<file path="src/rtl/scan_cfg_ctrl.sv">
// Loads a CLB scan chain LSB-first from a valid/ready word stream, holding scan_en while shifting.
// Define SCAN_CFG_READBACK_EN to add a recirculating readback pass with a CRC-8 compare.
module scan_cfg_ctrl #(
  parameter int CHAIN_LEN = 29,
  parameter int WORD_W    = 8,
  parameter int CNT_W     = $clog2(CHAIN_LEN + 1)
) (
  input  logic              clk,
  input  logic              rst_n,
  input  logic              start,
  input  logic              abort,
  input  logic [WORD_W-1:0] cfg_data,
  input  logic              cfg_valid,
  output logic              cfg_ready,
  output logic              scan_en,
  output logic              scan_data,
  input  logic              scan_ret,
  output logic              busy,
  output logic              done,
  output logic              error
);
  localparam int                WCNT_W    = $clog2(WORD_W + 1);
  localparam logic [CNT_W-1:0]  TOT_LAST  = CNT_W'(CHAIN_LEN);
  localparam logic [WCNT_W-1:0] WORD_LAST = WCNT_W'(WORD_W);

  typedef enum logic [2:0] {
    S_IDLE,
    S_LOAD,
    S_SHIFT,
`ifdef SCAN_CFG_READBACK_EN
    S_VERIFY,
`endif
    S_FINISH
  } state_t;

  state_t            state_q, state_d;
  logic [WORD_W-1:0] sreg_q, sreg_d;
  logic [CNT_W-1:0]  tot_q, tot_d;
  logic [WCNT_W-1:0] wcnt_q, wcnt_d;
  logic              error_q, error_d;
  logic              scan_en_d, scan_data_d;
  logic              cfg_ready_q, scan_en_q, scan_data_q, busy_q, done_q;

`ifdef SCAN_CFG_READBACK_EN
  logic [7:0] crc_tx_q, crc_tx_d, crc_rb_q, crc_rb_d;
  logic       verify_q;

  // Serial CRC-8, polynomial x^8+x^2+x+1, MSB-first feedback.
  function automatic logic [7:0] crc8_step(input logic [7:0] c, input logic b);
    logic fb;
    fb = c[7] ^ b;
    return {c[6:0], 1'b0} ^ (fb ? 8'h07 : 8'h00);
  endfunction
`endif

  always_comb begin
    state_d = state_q;
    sreg_d  = sreg_q;
    tot_d   = tot_q;
    wcnt_d  = wcnt_q;
    error_d = error_q;
`ifdef SCAN_CFG_READBACK_EN
    crc_tx_d = crc_tx_q;
    crc_rb_d = crc_rb_q;
`endif
    case (state_q)
      S_IDLE: begin
        if (start) begin
          state_d = S_LOAD;
          error_d = 1'b0;
          tot_d   = '0;
          wcnt_d  = '0;
`ifdef SCAN_CFG_READBACK_EN
          crc_tx_d = '0;
          crc_rb_d = '0;
`endif
        end
      end
      S_LOAD: begin
        if (cfg_valid) begin
          sreg_d  = cfg_data;
          wcnt_d  = '0;
          state_d = S_SHIFT;
        end
      end
      S_SHIFT: begin
        sreg_d = sreg_q >> 1;
        wcnt_d = wcnt_q + WCNT_W'(1);
        tot_d  = tot_q + CNT_W'(1);
`ifdef SCAN_CFG_READBACK_EN
        crc_tx_d = crc8_step(crc_tx_q, sreg_q[0]);
`endif
        // The chain length wins over a word boundary, so spare high bits of the last word are dropped.
        if (tot_d == TOT_LAST) begin
`ifdef SCAN_CFG_READBACK_EN
          state_d = S_VERIFY;
          tot_d   = '0;
`else
          state_d = S_FINISH;
`endif
        end else if (wcnt_d == WORD_LAST) begin
          state_d = S_LOAD;
        end
      end
`ifdef SCAN_CFG_READBACK_EN
      S_VERIFY: begin
        tot_d    = tot_q + CNT_W'(1);
        crc_rb_d = crc8_step(crc_rb_q, scan_ret);
        if (tot_d == TOT_LAST) begin
          if (crc_rb_d == crc_tx_q) begin
            state_d = S_FINISH;
          end else begin
            state_d = S_IDLE;
            error_d = 1'b1;
          end
        end
      end
`endif
      S_FINISH: state_d = S_IDLE;
      default:  state_d = S_IDLE;
    endcase

    if (abort && (state_q != S_IDLE)) begin
      state_d = S_IDLE;
      error_d = 1'b1;
    end

    scan_en_d = (state_d == S_SHIFT);
`ifdef SCAN_CFG_READBACK_EN
    scan_en_d = scan_en_d || (state_d == S_VERIFY);
`endif
    scan_data_d = (state_d == S_SHIFT) && sreg_d[0];
  end

  // Outputs are registered from the next state so the chain sees clean, edge-aligned levels.
  always_ff @(posedge clk or negedge rst_n) begin
    if (!rst_n) begin
      state_q     <= S_IDLE;
      sreg_q      <= '0;
      tot_q       <= '0;
      wcnt_q      <= '0;
      error_q     <= 1'b0;
      cfg_ready_q <= 1'b0;
      scan_en_q   <= 1'b0;
      scan_data_q <= 1'b0;
      busy_q      <= 1'b0;
      done_q      <= 1'b0;
    end else begin
      state_q     <= state_d;
      sreg_q      <= sreg_d;
      tot_q       <= tot_d;
      wcnt_q      <= wcnt_d;
      error_q     <= error_d;
      cfg_ready_q <= (state_d == S_LOAD);
      scan_en_q   <= scan_en_d;
      scan_data_q <= scan_data_d;
      busy_q      <= (state_d != S_IDLE);
      done_q      <= (state_d == S_FINISH);
    end
  end

`ifdef SCAN_CFG_READBACK_EN
  always_ff @(posedge clk or negedge rst_n) begin
    if (!rst_n) begin
      crc_tx_q <= '0;
      crc_rb_q <= '0;
      verify_q <= 1'b0;
    end else begin
      crc_tx_q <= crc_tx_d;
      crc_rb_q <= crc_rb_d;
      verify_q <= (state_d == S_VERIFY);
    end
  end

  // Straight loopback so the chain rotates by exactly its own length and ends unchanged.
  assign scan_data = verify_q ? scan_ret : scan_data_q;
`else
  logic unused_scan_ret;
  assign unused_scan_ret = scan_ret;
  assign scan_data       = scan_data_q;
`endif

  assign cfg_ready = cfg_ready_q;
  assign scan_en   = scan_en_q;
  assign busy      = busy_q;
  assign done      = done_q;
  assign error     = error_q;
endmodule

</file>
<file path="config.mk">
export PLATFORM = asap7
export DESIGN_NAME = scan_cfg_ctrl
export DESIGN_NICKNAME = d
export VERILOG_FILES = /design/src/rtl/scan_cfg_ctrl.sv
export SDC_FILE = /design/constraint.sdc
export NUM_CORES = 1
export LEC_CHECK = 0
export BUFFER_PORTS_ARGS = -buffer_cell BUFx2_ASAP7_75t_R
export CORE_ASPECT_RATIO = 1.5
export CORE_MARGIN = 1
export CORE_UTILIZATION = 50
export CORNER = TC
export DETAILED_ROUTE_END_ITERATION = 7
export GPL_ROUTABILITY_DRIVEN = 0
export GPL_TIMING_DRIVEN = 0
export HOLD_SLACK_MARGIN = 12.0
export PLACE_DENSITY = 0.77
export SYNTH_ARGS = -nofsm -noshare
export SYNTH_HDL_FRONTEND = slang
export SYNTH_SLANG_ARGS = --single-unit
</file>
<file path="constraint.sdc">
# times in ps, capacitances in fF
create_clock -name clk -period 260 [get_ports clk]
set_input_delay 13 -clock clk [delete_from_list [all_inputs] [get_ports clk]]
set_output_delay 13 -clock clk [all_outputs]
set_load 2 [all_outputs]
</file>
<file path="asap7_excerpts/config.mk">
# Some lines of asap7/config.mk
# The design's config.mk overrides what is set with ?=.
export DONT_USE_CELLS          = *x1p*_ASAP7* *xp*_ASAP7*
export DONT_USE_CELLS          += SDF* ICG*
export MIN_ROUTING_LAYER       ?= M2
export MIN_CLK_ROUTING_LAYER   ?= M4
export MAX_ROUTING_LAYER       ?= M7
</file>
<file path="asap7_excerpts/tech.lef">
# Some lines of asap7/lef/asap7_tech_1x_201209.lef
LAYER M2
  TYPE ROUTING ;
  DIRECTION HORIZONTAL ;
  WIDTH 0.018 ;
  PITCH 0.045 0.036 ;
END M2
LAYER M3
  TYPE ROUTING ;
  DIRECTION VERTICAL ;
  PITCH 0.036 ;
  WIDTH 0.018 ;
END M3
LAYER M4
  TYPE ROUTING ;
  DIRECTION HORIZONTAL ;
  PITCH 0.048 ;
  WIDTH 0.024 ;
END M4
LAYER M5
  TYPE ROUTING ;
  DIRECTION VERTICAL ;
  PITCH 0.048 ;
  WIDTH 0.024 ;
END M5
LAYER M6
  TYPE ROUTING ;
  DIRECTION HORIZONTAL ;
  PITCH 0.064 ;
  WIDTH 0.032 ;
END M6
LAYER M7
  TYPE ROUTING ;
  DIRECTION VERTICAL ;
  PITCH 0.064 ;
  WIDTH 0.032 ;
  TYPE ROUTING ;
  DIRECTION VERTICAL ;
END M7
# Some lines of asap7/lef/asap7sc7p5t_28_R_1x_220121a.lef
SITE asap7sc7p5t
  CLASS CORE ;
  SIZE 0.054 BY 0.270 ;
END asap7sc7p5t
</file>
<file path="asap7_excerpts/setRC.tcl">
# Some lines of asap7/setRC.tcl
# Resistance in kohm and capacitance in fF, per um of wire. Final timing uses extracted values instead.
set_layer_rc -layer M2 -resistance 4.62311E-02 -capacitance 1.84542E-01
set_layer_rc -layer M3 -resistance 3.63251E-02 -capacitance 1.53955E-01
set_layer_rc -layer M4 -resistance 2.03083E-02 -capacitance 1.89434E-01
set_layer_rc -layer M5 -resistance 1.93005E-02 -capacitance 1.71593E-01
set_layer_rc -layer M6 -resistance 1.18619E-02 -capacitance 1.76146E-01
set_layer_rc -layer M7 -resistance 1.25311E-02 -capacitance 1.47030E-01
set_wire_rc -signal -resistance 3.23151E-02 -capacitance 1.73323E-01
set_wire_rc -clock -resistance 5.13971E-02 -capacitance 1.44549E-01
</file>
<file path="asap7_excerpts/cells.lib">
/* An excerpt, not the whole library; the values are those that the flow read. Cells: for some kinds
   of gate, the type with the most instances after synthesis of the first run. It also covers part
   of the worst setup path after synthesis of the first run. Delay tables are given for some arcs of
   that path, cut to the rows and columns near its slews and loads. Where several tables fit an
   arc's edges, the slowest sets its delay; tables that set no delay on this path are left out. The
   other tables are samples, cut to their first index points. All files have the units and
   conditions of the first. Other cells, attributes and tables are omitted. */
/* asap7/lib/NLDM/asap7sc7p5t_AO_RVT_TT_nldm_211120.lib.gz */
library (asap7sc7p5t_AO_RVT_TT_nldm_211120) {
  delay_model : table_lookup;
  capacitive_load_unit (1,ff);
  leakage_power_unit : "1pW";
  time_unit : "1ps";
  voltage_unit : "1V";
  nom_temperature : 25;
  nom_voltage : 0.7;
  operating_conditions (PVT_0P7V_25C) {
    process : 1;
    temperature : 25;
    voltage : 0.7;
  }
  lu_table_template (delay_template_7x7_x1) {
    variable_1 : input_net_transition;
    variable_2 : total_output_net_capacitance;
  }
  cell (AO21x1_ASAP7_75t_R) {
    area : 0.08748;
    leakage_power () {
      value : 121.333;
    }
    pin (Y) {
      direction : output;
      function : "(A1 * A2) + (B)";
      max_capacitance : 46.08;
    }
    pin (A1) {
      direction : input;
      capacitance : 0.556025;
      rise_capacitance : 0.556025;
      fall_capacitance : 0.547479;
    }
    pin (A2) {
      direction : input;
      capacitance : 0.57002;
      rise_capacitance : 0.57002;
      fall_capacitance : 0.56961;
    }
    pin (B) {
      direction : input;
      capacitance : 0.570737;
      rise_capacitance : 0.56451;
      fall_capacitance : 0.570737;
    }
  }
  cell (AO221x2_ASAP7_75t_R) {
    area : 0.16038;
    pin (Y) {
      direction : output;
      function : "(A1 * A2) + (B1 * B2) + (C)";
      max_capacitance : 92.16;
      timing () {
        related_pin : "B2";
        timing_sense : positive_unate;
        timing_type : combinational;
        when : "(A1 * !A2 * B1 * !C)";
        cell_fall (delay_template_7x7_x1) {
          index_1 ("10, 20, 40");
          index_2 ("2.88, 5.76");
          values ( \
            "39.481, 46.1092", \
            "42.2351, 48.8747", \
            "48.423, 55.0303" \
          );
        }
      }
    }
    pin (A1) {
      direction : input;
      capacitance : 0.47135;
      rise_capacitance : 0.464397;
      fall_capacitance : 0.47135;
    }
    pin (A2) {
      direction : input;
      capacitance : 0.437134;
      rise_capacitance : 0.435145;
      fall_capacitance : 0.437134;
    }
    pin (B1) {
      direction : input;
      capacitance : 0.517559;
      rise_capacitance : 0.51737;
      fall_capacitance : 0.517559;
    }
    pin (B2) {
      direction : input;
      capacitance : 0.484716;
      rise_capacitance : 0.484716;
      fall_capacitance : 0.479205;
    }
    pin (C) {
      direction : input;
      capacitance : 0.481283;
      rise_capacitance : 0.474707;
      fall_capacitance : 0.481283;
    }
  }
}
/* asap7/lib/NLDM/asap7sc7p5t_INVBUF_RVT_TT_nldm_220122.lib.gz */
library (asap7sc7p5t_INVBUF_RVT_TT_nldm_211120) {
  lu_table_template (delay_template_7x7_x1) {
    variable_1 : input_net_transition;
    variable_2 : total_output_net_capacitance;
  }
  power_lut_template (power_template_7x7_x1) {
    variable_1 : input_transition_time;
    variable_2 : total_output_net_capacitance;
  }
  cell (INVx1_ASAP7_75t_R) {
    area : 0.04374;
    leakage_power () {
      value : 51.1588;
    }
    pin (Y) {
      direction : output;
      function : "!A";
      max_capacitance : 46.08;
      internal_power () {
        related_pin : "A";
        rise_power (power_template_7x7_x1) {
          index_1 ("5, 10");
          index_2 ("0.72, 1.44");
          values ( \
            "0.121576, 0.124757", \
            "0.116237, 0.119238" \
          );
        }
      }
    }
    pin (A) {
      direction : input;
      capacitance : 0.619928;
      rise_capacitance : 0.619928;
      fall_capacitance : 0.619647;
    }
  }
  cell (INVx4_ASAP7_75t_R) {
    area : 0.08748;
    pin (Y) {
      direction : output;
      function : "!A";
      max_capacitance : 184.32;
      timing () {
        related_pin : "A";
        timing_sense : negative_unate;
        timing_type : combinational;
        cell_rise (delay_template_7x7_x1) {
          index_1 ("20, 40");
          index_2 ("2.88, 5.76, 11.52");
          values ( \
            "11.1416, 14.9496, 20.9625", \
            "14.9641, 20.2065, 28.0286" \
          );
        }
      }
    }
    pin (A) {
      direction : input;
      capacitance : 2.33645;
      rise_capacitance : 2.3361;
      fall_capacitance : 2.33645;
    }
  }
}
/* asap7/lib/NLDM/asap7sc7p5t_OA_RVT_TT_nldm_211120.lib.gz */
library (asap7sc7p5t_OA_RVT_TT_nldm_211120) {
  lu_table_template (delay_template_7x7_x1) {
    variable_1 : input_net_transition;
    variable_2 : total_output_net_capacitance;
  }
  cell (OA211x2_ASAP7_75t_R) {
    area : 0.11664;
    pin (Y) {
      direction : output;
      function : "(A1 * B * C) + (A2 * B * C)";
      max_capacitance : 92.16;
      timing () {
        related_pin : "B";
        timing_sense : positive_unate;
        timing_type : combinational;
        when : "(A1 * A2 * C)";
        cell_fall (delay_template_7x7_x1) {
          index_1 ("20, 40");
          index_2 ("1.44, 2.88, 5.76");
          values ( \
            "40.1358, 44.159, 50.5925", \
            "47.7278, 51.6978, 58.1822" \
          );
        }
      }
    }
    pin (A1) {
      direction : input;
      capacitance : 0.488092;
      rise_capacitance : 0.483123;
      fall_capacitance : 0.488092;
    }
    pin (A2) {
      direction : input;
      capacitance : 0.516908;
      rise_capacitance : 0.516651;
      fall_capacitance : 0.516908;
    }
    pin (B) {
      direction : input;
      capacitance : 0.393812;
      rise_capacitance : 0.393812;
      fall_capacitance : 0.387549;
    }
    pin (C) {
      direction : input;
      capacitance : 0.404454;
      rise_capacitance : 0.404454;
      fall_capacitance : 0.395856;
    }
  }
}
/* asap7/lib/NLDM/asap7sc7p5t_SEQ_RVT_TT_nldm_220123.lib */
library (asap7sc7p5t_SEQ_RVT_TT_nldm_220123) {
  lu_table_template (delay_template_7x7) {
    variable_1 : input_net_transition;
    variable_2 : total_output_net_capacitance;
  }
  power_lut_template (passive_power_template_7x1) {
    variable_1 : input_transition_time;
  }
  cell (DFFASRHQNx1_ASAP7_75t_R) {
    area : 0.37908;
    leakage_power () {
      value : 288.555;
    }
    pin (QN) {
      direction : output;
      function : "IQN";
      max_capacitance : 46.08;
      timing () {
        related_pin : "CLK";
        timing_sense : non_unate;
        timing_type : rising_edge;
        cell_rise (delay_template_7x7) {
          index_1 ("5, 10, 20");
          index_2 ("1.44, 2.88, 5.76");
          values ( \
            "56.4726, 65.0016, 79.1087", \
            "58.1956, 66.7304, 80.8384", \
            "61.5683, 70.0939, 84.197" \
          );
        }
      }
    }
    pin (CLK) {
      direction : input;
      capacitance : 0.462899;
      rise_capacitance : 0.462899;
      fall_capacitance : 0.461096;
      internal_power () {
        when : "(!D * !RESETN * !SETN * !QN)";
        rise_power (passive_power_template_7x1) {
          index_1 ("5, 10, 20");
          values ( \
            "0.267014, 0.264108, 0.259228" \
          );
        }
      }
    }
    pin (D) {
      direction : input;
      capacitance : 0.561679;
      rise_capacitance : 0.561679;
      fall_capacitance : 0.558755;
    }
    pin (RESETN) {
      direction : input;
      capacitance : 0.73979;
      rise_capacitance : 0.73979;
      fall_capacitance : 0.737324;
    }
    pin (SETN) {
      direction : input;
      capacitance : 1.07945;
      rise_capacitance : 1.07724;
      fall_capacitance : 1.07945;
    }
    ff (IQN,IQNN) {
      clear : "!SETN";
      clocked_on : "CLK";
      next_state : "!D";
      preset : "!RESETN";
    }
  }
}
/* asap7/lib/NLDM/asap7sc7p5t_SIMPLE_RVT_TT_nldm_211120.lib.gz */
library (asap7sc7p5t_SIMPLE_RVT_TT_nldm_211120) {
  lu_table_template (delay_template_7x7_x1) {
    variable_1 : input_net_transition;
    variable_2 : total_output_net_capacitance;
  }
  cell (AND3x1_ASAP7_75t_R) {
    area : 0.08748;
    leakage_power () {
      value : 100.76;
    }
    pin (Y) {
      direction : output;
      function : "(A * B * C)";
      max_capacitance : 46.08;
    }
    pin (A) {
      direction : input;
      capacitance : 0.589755;
      rise_capacitance : 0.589102;
      fall_capacitance : 0.589755;
    }
    pin (B) {
      direction : input;
      capacitance : 0.553015;
      rise_capacitance : 0.553015;
      fall_capacitance : 0.541101;
    }
    pin (C) {
      direction : input;
      capacitance : 0.55229;
      rise_capacitance : 0.55229;
      fall_capacitance : 0.539277;
    }
  }
  cell (AND3x2_ASAP7_75t_R) {
    area : 0.10206;
    pin (Y) {
      direction : output;
      function : "(A * B * C)";
      max_capacitance : 92.16;
      timing () {
        related_pin : "A";
        timing_sense : positive_unate;
        timing_type : combinational;
        cell_rise (delay_template_7x7_x1) {
          index_1 ("10, 20");
          index_2 ("1.44, 2.88");
          values ( \
            "28.2226, 32.5626", \
            "31.0709, 35.2807" \
          );
        }
      }
    }
    pin (A) {
      direction : input;
      capacitance : 0.590458;
      rise_capacitance : 0.589166;
      fall_capacitance : 0.590458;
    }
    pin (B) {
      direction : input;
      capacitance : 0.550805;
      rise_capacitance : 0.550805;
      fall_capacitance : 0.539369;
    }
    pin (C) {
      direction : input;
      capacitance : 0.584114;
      rise_capacitance : 0.584114;
      fall_capacitance : 0.571866;
    }
  }
  cell (NAND2x1_ASAP7_75t_R) {
    area : 0.08748;
    leakage_power () {
      value : 91.2355;
    }
    pin (Y) {
      direction : output;
      function : "(!A) + (!B)";
      max_capacitance : 46.08;
    }
    pin (A) {
      direction : input;
      capacitance : 0.990183;
      rise_capacitance : 0.990183;
      fall_capacitance : 0.953971;
    }
    pin (B) {
      direction : input;
      capacitance : 0.990331;
      rise_capacitance : 0.988843;
      fall_capacitance : 0.990331;
    }
  }
  cell (NOR3x2_ASAP7_75t_R) {
    area : 0.2916;
    pin (Y) {
      direction : output;
      function : "(!A * !B * !C)";
      max_capacitance : 92.16;
      timing () {
        related_pin : "C";
        timing_sense : negative_unate;
        timing_type : combinational;
        cell_fall (delay_template_7x7_x1) {
          index_1 ("20, 40, 80, 160");
          index_2 ("1.44, 2.88");
          values ( \
            "17.0159, 19.664", \
            "22.9472, 26.1585", \
            "31.1805, 35.5253", \
            "43.0006, 48.7849" \
          );
        }
      }
    }
    pin (A) {
      direction : input;
      capacitance : 2.66285;
      rise_capacitance : 2.66285;
      fall_capacitance : 2.65501;
    }
    pin (B) {
      direction : input;
      capacitance : 2.60414;
      rise_capacitance : 2.50222;
      fall_capacitance : 2.60414;
    }
    pin (C) {
      direction : input;
      capacitance : 2.40228;
      rise_capacitance : 2.28919;
      fall_capacitance : 2.40228;
    }
  }
}
</file>
### Use of the excerpt's cells after synthesis of the first run

Cells by type:

| library cell | number | total area (um^2) |
|---|---|---|
| DFFASRHQNx1 | 25 | 9.477 |
| INVx1 | 22 | 0.962 |
| AND3x1 | 11 | 0.962 |
| AO21x1 | 8 | 0.700 |
| NAND2x1 | 6 | 0.525 |
| OA211x2 | 4 | 0.467 |
| NOR3x2 | 1 | 0.292 |
| AO221x2 | 1 | 0.160 |
| AND3x2 | 1 | 0.102 |
| INVx4 | 1 | 0.087 |
| types not in the excerpt (24) | 52 | 5.672 |
| total | 132 | 19.406 |

### Worst setup path after synthesis of the first run, arc by arc

No wires, ideal clock.

| start of the path | value |
|---|---|
| kind | register to register |
| clock arrival at the launching flip-flop | 0.0 ps |

Arc by arc:

| library cell | timing arc | edge in and out | input slew (ps) | fanout | load (fF) | cell delay (ps) | arrival at the output (ps) |
|---|---|---|---|---|---|---|---|
| DFFASRHQNx1 | CLK to QN | rise to rise | 0.0 | 5 | 4.45 | 71.0 | 71.0 |
| NOR3x2 | C to Y | rise to fall | 52.4 | 3 | 2.21 | 27.4 | 98.4 |
| OA211x2 | B to Y | fall to fall | 26.8 | 1 | 0.48 | 40.1 | 138.4 |
| AO221x2 | B2 to Y | fall to fall | 12.3 | 3 | 3.90 | 42.5 | 180.9 |
| INVx4 | A to Y | fall to rise | 23.0 | 4 | 2.23 | 10.8 | 191.7 |
| AND3x2 | A to Y | rise to rise | 11.5 | 1 | 0.56 | 26.0 | 217.7 |

| end of the path | value |
|---|---|
| data arrival time | 217.7 ps |
| required time | 240.3 ps |
| setup slack | 22.6 ps |

==> results of run 1 <==
worst max path at each step:
stage	from	end	slack, ps	depth (start not counted)
6_report	wcnt_q[0]$_DFFE_PN0P_	scan_data$_DFF_PN0_	7	5
4_1_cts	state_q[1]$_DFF_PN0_	cfg_ready$_DFF_PN0_	5	7
2_1_floorplan	wcnt_q[0]$_DFFE_PN0P_	scan_data$_DFF_PN0_	23	5
3_3_place_gp	wcnt_q[2]$_DFFE_PN0P_	scan_data$_DFF_PN0_	16	5
5_1_grt	state_q[1]$_DFF_PN0_	cfg_ready$_DFF_PN0_	2	7
3_5_place_dp	wcnt_q[2]$_DFFE_PN0P_	scan_data$_DFF_PN0_	14	5
layout by cell type, fill, tap and decap left out, types with 2 or more instances in the layout:
cell type and n:
INVx1 22, AO221x1 6, AND2x2 4, OR2x2 4, AOI21x1 4, DFFASRHQNx1 25, BUFx2 57, OAI21x1 5
AO32x1 2, OA21x2 2, NOR2x1 4, BUFx3 3, AND3x1 11, NAND2x1 6, AO21x1 8, TIEHIx1 25
OA211x2 4, OR5x1 2
cells in the mapped netlist (2+ instances only):
| library cell | n | area [sq um] |
|---|---|---|
| AND2x2 | 4 | 0.3499 |
| AND3x1 | 11 | 0.9623 |
| AO21x1 | 8 | 0.6998 |
| AO221x1 | 6 | 0.8748 |
| AO32x1 | 2 | 0.2333 |
| AOI21x1 | 4 | 0.4666 |
| BUFx2 | 3 | 0.2187 |
| BUFx3 | 2 | 0.1750 |
| DFFASRHQNx1 | 25 | 9.477 |
| INVx1 | 22 | 0.9623 |
| INVx2 | 2 | 0.1166 |
| NAND2x1 | 6 | 0.5249 |
| NOR2x1 | 4 | 0.3499 |
| OA211x2 | 4 | 0.4666 |
| OA21x2 | 2 | 0.2041 |
| OAI21x1 | 5 | 0.5832 |
| OR2x2 | 4 | 0.3499 |
| OR5x1 | 2 | 0.2333 |
where the power goes:
part | switching, W | internal [W]
registers | 0.0000235 | 0.000145
logic | 0.000116 | 0.000111
clock network | 0.0000388 | 0.0000149
total | 0.000178 | 0.000271
cell type report:
class                      instances  area [sq um]  share of cell area (%)
timing repair buffer              52         3.791                   14.48
tie                               25         1.094                   4.176
tap                               54         1.575                   6.013
clock buffer                       3        0.2187                  0.8352
sequential                        25         9.477                   36.19
buffer                             6        0.5540                   2.116
multi-input combinational         75         8.179                   31.24
clock inverter                     1        0.1166                  0.4454
inverter                          25         1.181                   4.510
stage by stage:
stage	instance area, sq um	setup slack, ps	util, %	std cells
finish	26.19	6.952	71.53	266
floorplan	20.46	22.56	-	156
global placement	23.34	15.54	63.76	228
global route	26.19	1.629	71.53	266
CTS	26.01	5.347	71.05	264
detailed placement	23.34	13.60	63.76	228
worst max-delay path, stage by stage (launching register included):
cell and delay [ps]:
DFFASRHQNx1 86, NOR3x2 29, OA211x2 41, AO221x2 43, INVx4 12, AND3x2 27
logic make-up after synthesis:
kind of cell              synth area share (%)
AOI/OAI and AO/OA                        21.41
xor gates and xnor gates                 1.653
buffers and inverters                    8.790
DFF                                      48.84
other                                   0.2254
and+or+nand+nor                          19.08
state kept, by name, indices dropped and copies added (netlist names):
signal and cells:
busy 1, state_q 2, wcnt_q 4, error 1, sreg_q 8, cfg_ready 1
scan_data 1, tot_q 5, scan_en 1, done 1
layer usage:
metal	routed length, um	share of wire [%]	up-vias
M1	-	-	582
M2	113	30	804
M3	223	59	97
M4	34	8.9	11
M5	9	2.4	0
M6	0	0	0
M7	0	0	-
timing repair:
item | CTS | global route
resized for setup | 0 | 2
setup buffers | 0 | 0
endpoints found under the setup margin | 0 | 3
hold buffers | 32 | 2
endpoints found under the hold margin | 45 | 2
==> qor.yml, run 1 <==
global_route:
  use_m3_pct: 18.19
  top_usage_layer: "M3"
  grt_util_m2_pct: 13.52
  overflow: 0
  grtUsagem4_pct: 1.652
  grt_pass1_vias: 1520
  grt_usage_pct: 7.459
  grt_max_degree: 26
  grt_pass1_wl_um: 650
route:
  dr.pass1.iters: 4
  vias_per_cell: 5.617
  route.antenna.remaining_nets: 0
  avgRoutedWirePerCell_um: 1.432
  route.detailed.drc: 0
  wirelength_um: 381
  drt_iter0_markers: 45
  vias: 1494
cts:
  clk_latency_ps: 53
  h-tree-depth: 1
  cts-root-buf: "BUFx2"
  cts_tree: "done"
  clk_pin_slew_ps: 49
  cts.sinks: 25
  cts_buffer_depth: 2
  numCtsBuffers: 3
timing:
  rsz0062_at_grt: "no"
  slew_viol_final: 0
  skew_ps: 5.879
  finalSetupViolations: 0
  fin_crit_ps: 253.0
  maxSlewHeadroom_pct: 66.40
  worst_pin_slew_ps: 107.5
  fin_crit_sh_pct: 97.33
  setup-tns-final_ps: 0
  final-hold-violation-count: 0
  fmax_ghz: 3.952
  whs_ps: 14.04
power:
  power_leakage_nw: 17.28
  power.density_nw_per_um2: 17170
  fin_total_pwr_w: 0.0004497
  ir_worst_vdd_v: 0.006648
setup_path:
  critPathMaxFanout: 5
  start_kind: "flip-flop"
  end_kind: "flip-flop"
  worstPathArrival_ps: 292
  reg2regPathDepth: 5
  path_class: "reg2reg"
  rr_endpoint: "scan_data$_DFF_PN0_"
  r2r_slack_ps: 7
  r2r-start: "wcnt_q[0]$_DFFE_PN0P_"
  required_ps: 299
layout:
  nNetsFinal: 227
  fill_cells: 185
  n_antenna_cell: 0
  drive_above_1_share_pct: 40.57
  syn_to_final_growth_pct: 34.94
floorplanning:
  io_pins: 20
  start_util_pct: 53.01
  fp.dieH_um: 9.629
  rows: 27
  core_area_sq_um: 36.61
  die_area_sq_um: 68.23
  fp.dieW_um: 7.086
yosys:
  synthArstFlopShare_pct: 100.0
  yosysSeqAreaShare_pct: 48.84
  synth_flop_cell: "DFFASRHQNx1"
  synthCells: 132
  synth-seq-cells: 25
  syn_avg_cell_area_sq_um: 0.1470
  yosysUniqueCellTypes: 34
  yosys_warnings: 1
  syn_area_sq_um: 19.41
run:
  maxCapViolations: 0
place:
  io_buffers: 18
  dpl.hpwl_um: 261.1
worst_hold_path:
  hp-class: "in2async"
outcome:
  outcome: "finished, final reports clean"
No activity file was read; power rests on OpenSTA's default activity.
==> run 2, diff against run 1 <==
--- a/config.mk
+++ b/config.mk
@@ -14,7 +14,8 @@
 export GPL_ROUTABILITY_DRIVEN = 0
 export GPL_TIMING_DRIVEN = 0
 export HOLD_SLACK_MARGIN = 12.0
-export PLACE_DENSITY = 0.77
+export PLACE_DENSITY = 0.8
+export SETUP_SLACK_MARGIN = 40.0
 export SYNTH_ARGS = -nofsm -noshare
 export SYNTH_HDL_FRONTEND = slang
 export SYNTH_SLANG_ARGS = --single-unit
==> constraint.sdc (replaced) <==
# times in ps, capacitances in fF
create_clock -name clk -period 210 [get_ports clk]
set_input_delay 10.5 -clock clk [delete_from_list [all_inputs] [get_ports clk]]
set_output_delay 10.5 -clock clk [all_outputs]
set_load 2 [all_outputs]
==> run 2 against run 1 <==
The flow now finishes with violations (setup timing). Via count increased by 16%. Non-clock buffer count is 26 higher. Flip-flop and latch count unchanged. Register-to-register slack worse by 36 ps. Critical path depth is the same. Combinational power is 71% higher. Final cell count is 9.8% higher. Sequential share of layout area fell by 4.4 points. Critical endpoint unchanged. Largest cell class unchanged. Largest power group unchanged.
==> qor.yml, run 2 (synthesis results as in run 1) <==
outcome:
  outcome: "complete, but fails checks"
  failed_checks: "setup timing"
cts:
  clk_latency_ps: 53  # about the same
  cts-root-buf: "BUFx2"
  cts_tree: "done"
  numCtsBuffers: 3  # unchanged
  cts.sinks: 25  # unchanged
  clk_pin_slew_ps: 47  # -2 ps
  h-tree-depth: 1  # unchanged
  cts_buffer_depth: 2  # unchanged
timing:
  fmax_ghz: 4.191  # +6.0%
  worst_pin_slew_ps: 107.7  # +0.1375 ps
  final-hold-violation-count: 0  # unchanged
  finalSetupViolations: 16  # +16
  skew_ps: 6.472  # +0.5930 ps
  maxSlewHeadroom_pct: 66.36  # about the same
  fin_crit_sh_pct: 113.6  # +16 points
  whs_ps: 11.20  # -2.848 ps
  setup_ws_ps: -28.63  # -35.58 ps
  rsz0062_at_grt: "yes"
  fin_crit_ps: 238.6  # -14.42 ps
  slew_viol_final: 0  # unchanged
floorplanning:
  core_area_sq_um: 36.61  # unchanged
  rows: 27  # unchanged
  die_area_sq_um: 68.23  # unchanged
  fp.dieH_um: 9.629  # unchanged
  fp.dieW_um: 7.086  # unchanged
  start_util_pct: 53.01  # unchanged
  io_pins: 20  # unchanged
layout:
  final_cell_mix: "BUFx2, DFFASRHQNx1, TIEHIx1"
  fill_cells: 153  # -17%
  n_antenna_cell: 0  # unchanged
  nNetsFinal: 253  # +11%
  syn_to_final_growth_pct: 53.57
  mostFrequentLayoutCell: "BUFx2"
  regMostFlops: "sreg_q"
  drive_above_1_share_pct: 48.32  # +7.8 points
  largestRegisters: "sreg_q (8), tot_q (5), wcnt_q (4)"
  largest_reg_flops: 8  # unchanged
worst_hold_path:
  hp-class: "in2async"
setup_path:
  start_kind: "flip-flop"
  r2r-start: "wcnt_q[1]$_DFFE_PN0P_"
  path_buf_inv: 1  # unchanged
  worstPathArrival_ps: 278  # -14 ps
  required_ps: 249  # -50 ps
  crit_chain: "NOR3x2 -> OA211x2 -> AO221x2 -> INVx4 -> AND3x2"
  slowest_stage: "DFFASRHQNx1"
  end_kind: "flip-flop"
  path_class: "reg2reg"
  critPathMaxFanout: 4  # -1
  critPathTopFamily: "compound AO/OA/AOI/OAI gates"
  cpPeakStageDelay_ps: 81  # -5 ps
  timing.critical_path.from: "wcnt_q[1]$_DFFE_PN0P_"
place:
  io_buffers: 18  # unchanged
  dpl.hpwl_um: 261.4  # +0.11%
route:
  drt_iter0_markers: 27  # -40%
  route.detailed.drc: 0  # unchanged
  dr.pass1.iters: 4  # unchanged
  route.antenna.remaining_nets: 0  # unchanged
  avgRoutedWirePerCell_um: 1.637  # +14%
  vias_per_cell: 5.949  # +5.9%
  wirelength_um: 478  # +25%
  vias: 1737  # +16%
global_route:
  grt_usage_pct: 8.078  # +0.62 points
  grt_pass1_wl_um: 697  # +7.2%
  overflow: 0  # unchanged
  grt_max_degree: 26  # unchanged
  grt_pass1_vias: 1533  # +0.86%
power:
  fin_total_pwr_w: 0.0006555  # +46%
  power_leakage_nw: 24.30  # +41%
  power.density_nw_per_um2: 22000  # +28%
  ir_worst_vdd_v: 0.008857  # +33%
run:
  maxCapViolations: 0  # unchanged
## run 2: cell types whose count changed in the layout (fill, tap and decap cells not counted), sizes merged
cell / delta
BUF: +26
## run 2: worst paths after layout
check / endpoint / cells after the start / slack (ps)
max in group asynchronous: sreg_q[3]$_DFFE_PN0P_ / 4 / 167
max: scan_data$_DFF_PN0_ / 5 / -29
min reg2reg: sreg_q[0]$_DFF_PN0_ / 2 / 67
min: tot_q[0]$_DFFE_PN0P_ / 4 / 11
max reg2reg: scan_data$_DFF_PN0_ / 5 / -29
min in group clk: sreg_q[5]$_DFFE_PN0P_ / 4 / 16
## run 2: what timing repair did
item | 4_1_cts | 5_1_grt
endpoints found under the hold margin | 46 | 2
setup buffers | 18 | 5
pin swaps | 12 | 7
hold buffers | 31 | 2
resized for setup | 12 | 6
endpoints found under the setup margin | 26 | 26
gates cloned | 3 | 1
## run 2: layout make-up
cell class / count / area (sq um) / area share, %
sequential: 25 / 9.477 / 31.80
multi-input combinational: 75 / 8.617 / 28.91
timing repair buffer: 78 / 6.517 / 21.87
tap: 54 / 1.575 / 5.284
inverter: 25 / 1.225 / 4.110
tie: 25 / 1.094 / 3.669
buffer: 6 / 0.9914 / 3.327
clock buffer: 3 / 0.2187 / 0.7339
clock inverter: 1 / 0.08748 / 0.2935
## run 2: layer usage
layer	part of all wire, %	up-vias	routed length (um)	track usage, %
M7	0	-	0	0
M2	30	947	144	16.19
M4	9.4	24	45	1.408
M6	0	0	0	0
M1	-	634	-	-
M3	56	132	267	18.60
M5	4.2	0	20	2.571
## run 2: worst min-delay path, delay by kind of cell
family   cells  cell delay [ps]
buf+inv      4               97
## run 2: report_power, final
group	internal [W]	switching [W]	total [W]
logic	0.000210	0.000178	0.000389
clock network	0.0000173	0.0000454	0.0000627
registers	0.000179	0.0000249	0.000204
total	0.000407	0.000248	0.000656
## run 2: per-stage QoR
stage               utilization (%)  TNS, ps  setup WS [ps]  area, sq um  std cells
floorplan                         -   -81.50         -25.65        20.89        156
global placement              64.95   -183.7         -32.78        23.78        228
CTS                           78.61   -211.4         -27.65        28.78        284
detailed placement            64.95   -226.2         -34.21        23.78        228
global route                  81.40   -262.0         -33.94        29.80        292
finish                        81.40   -169.5         -28.63        29.80        292
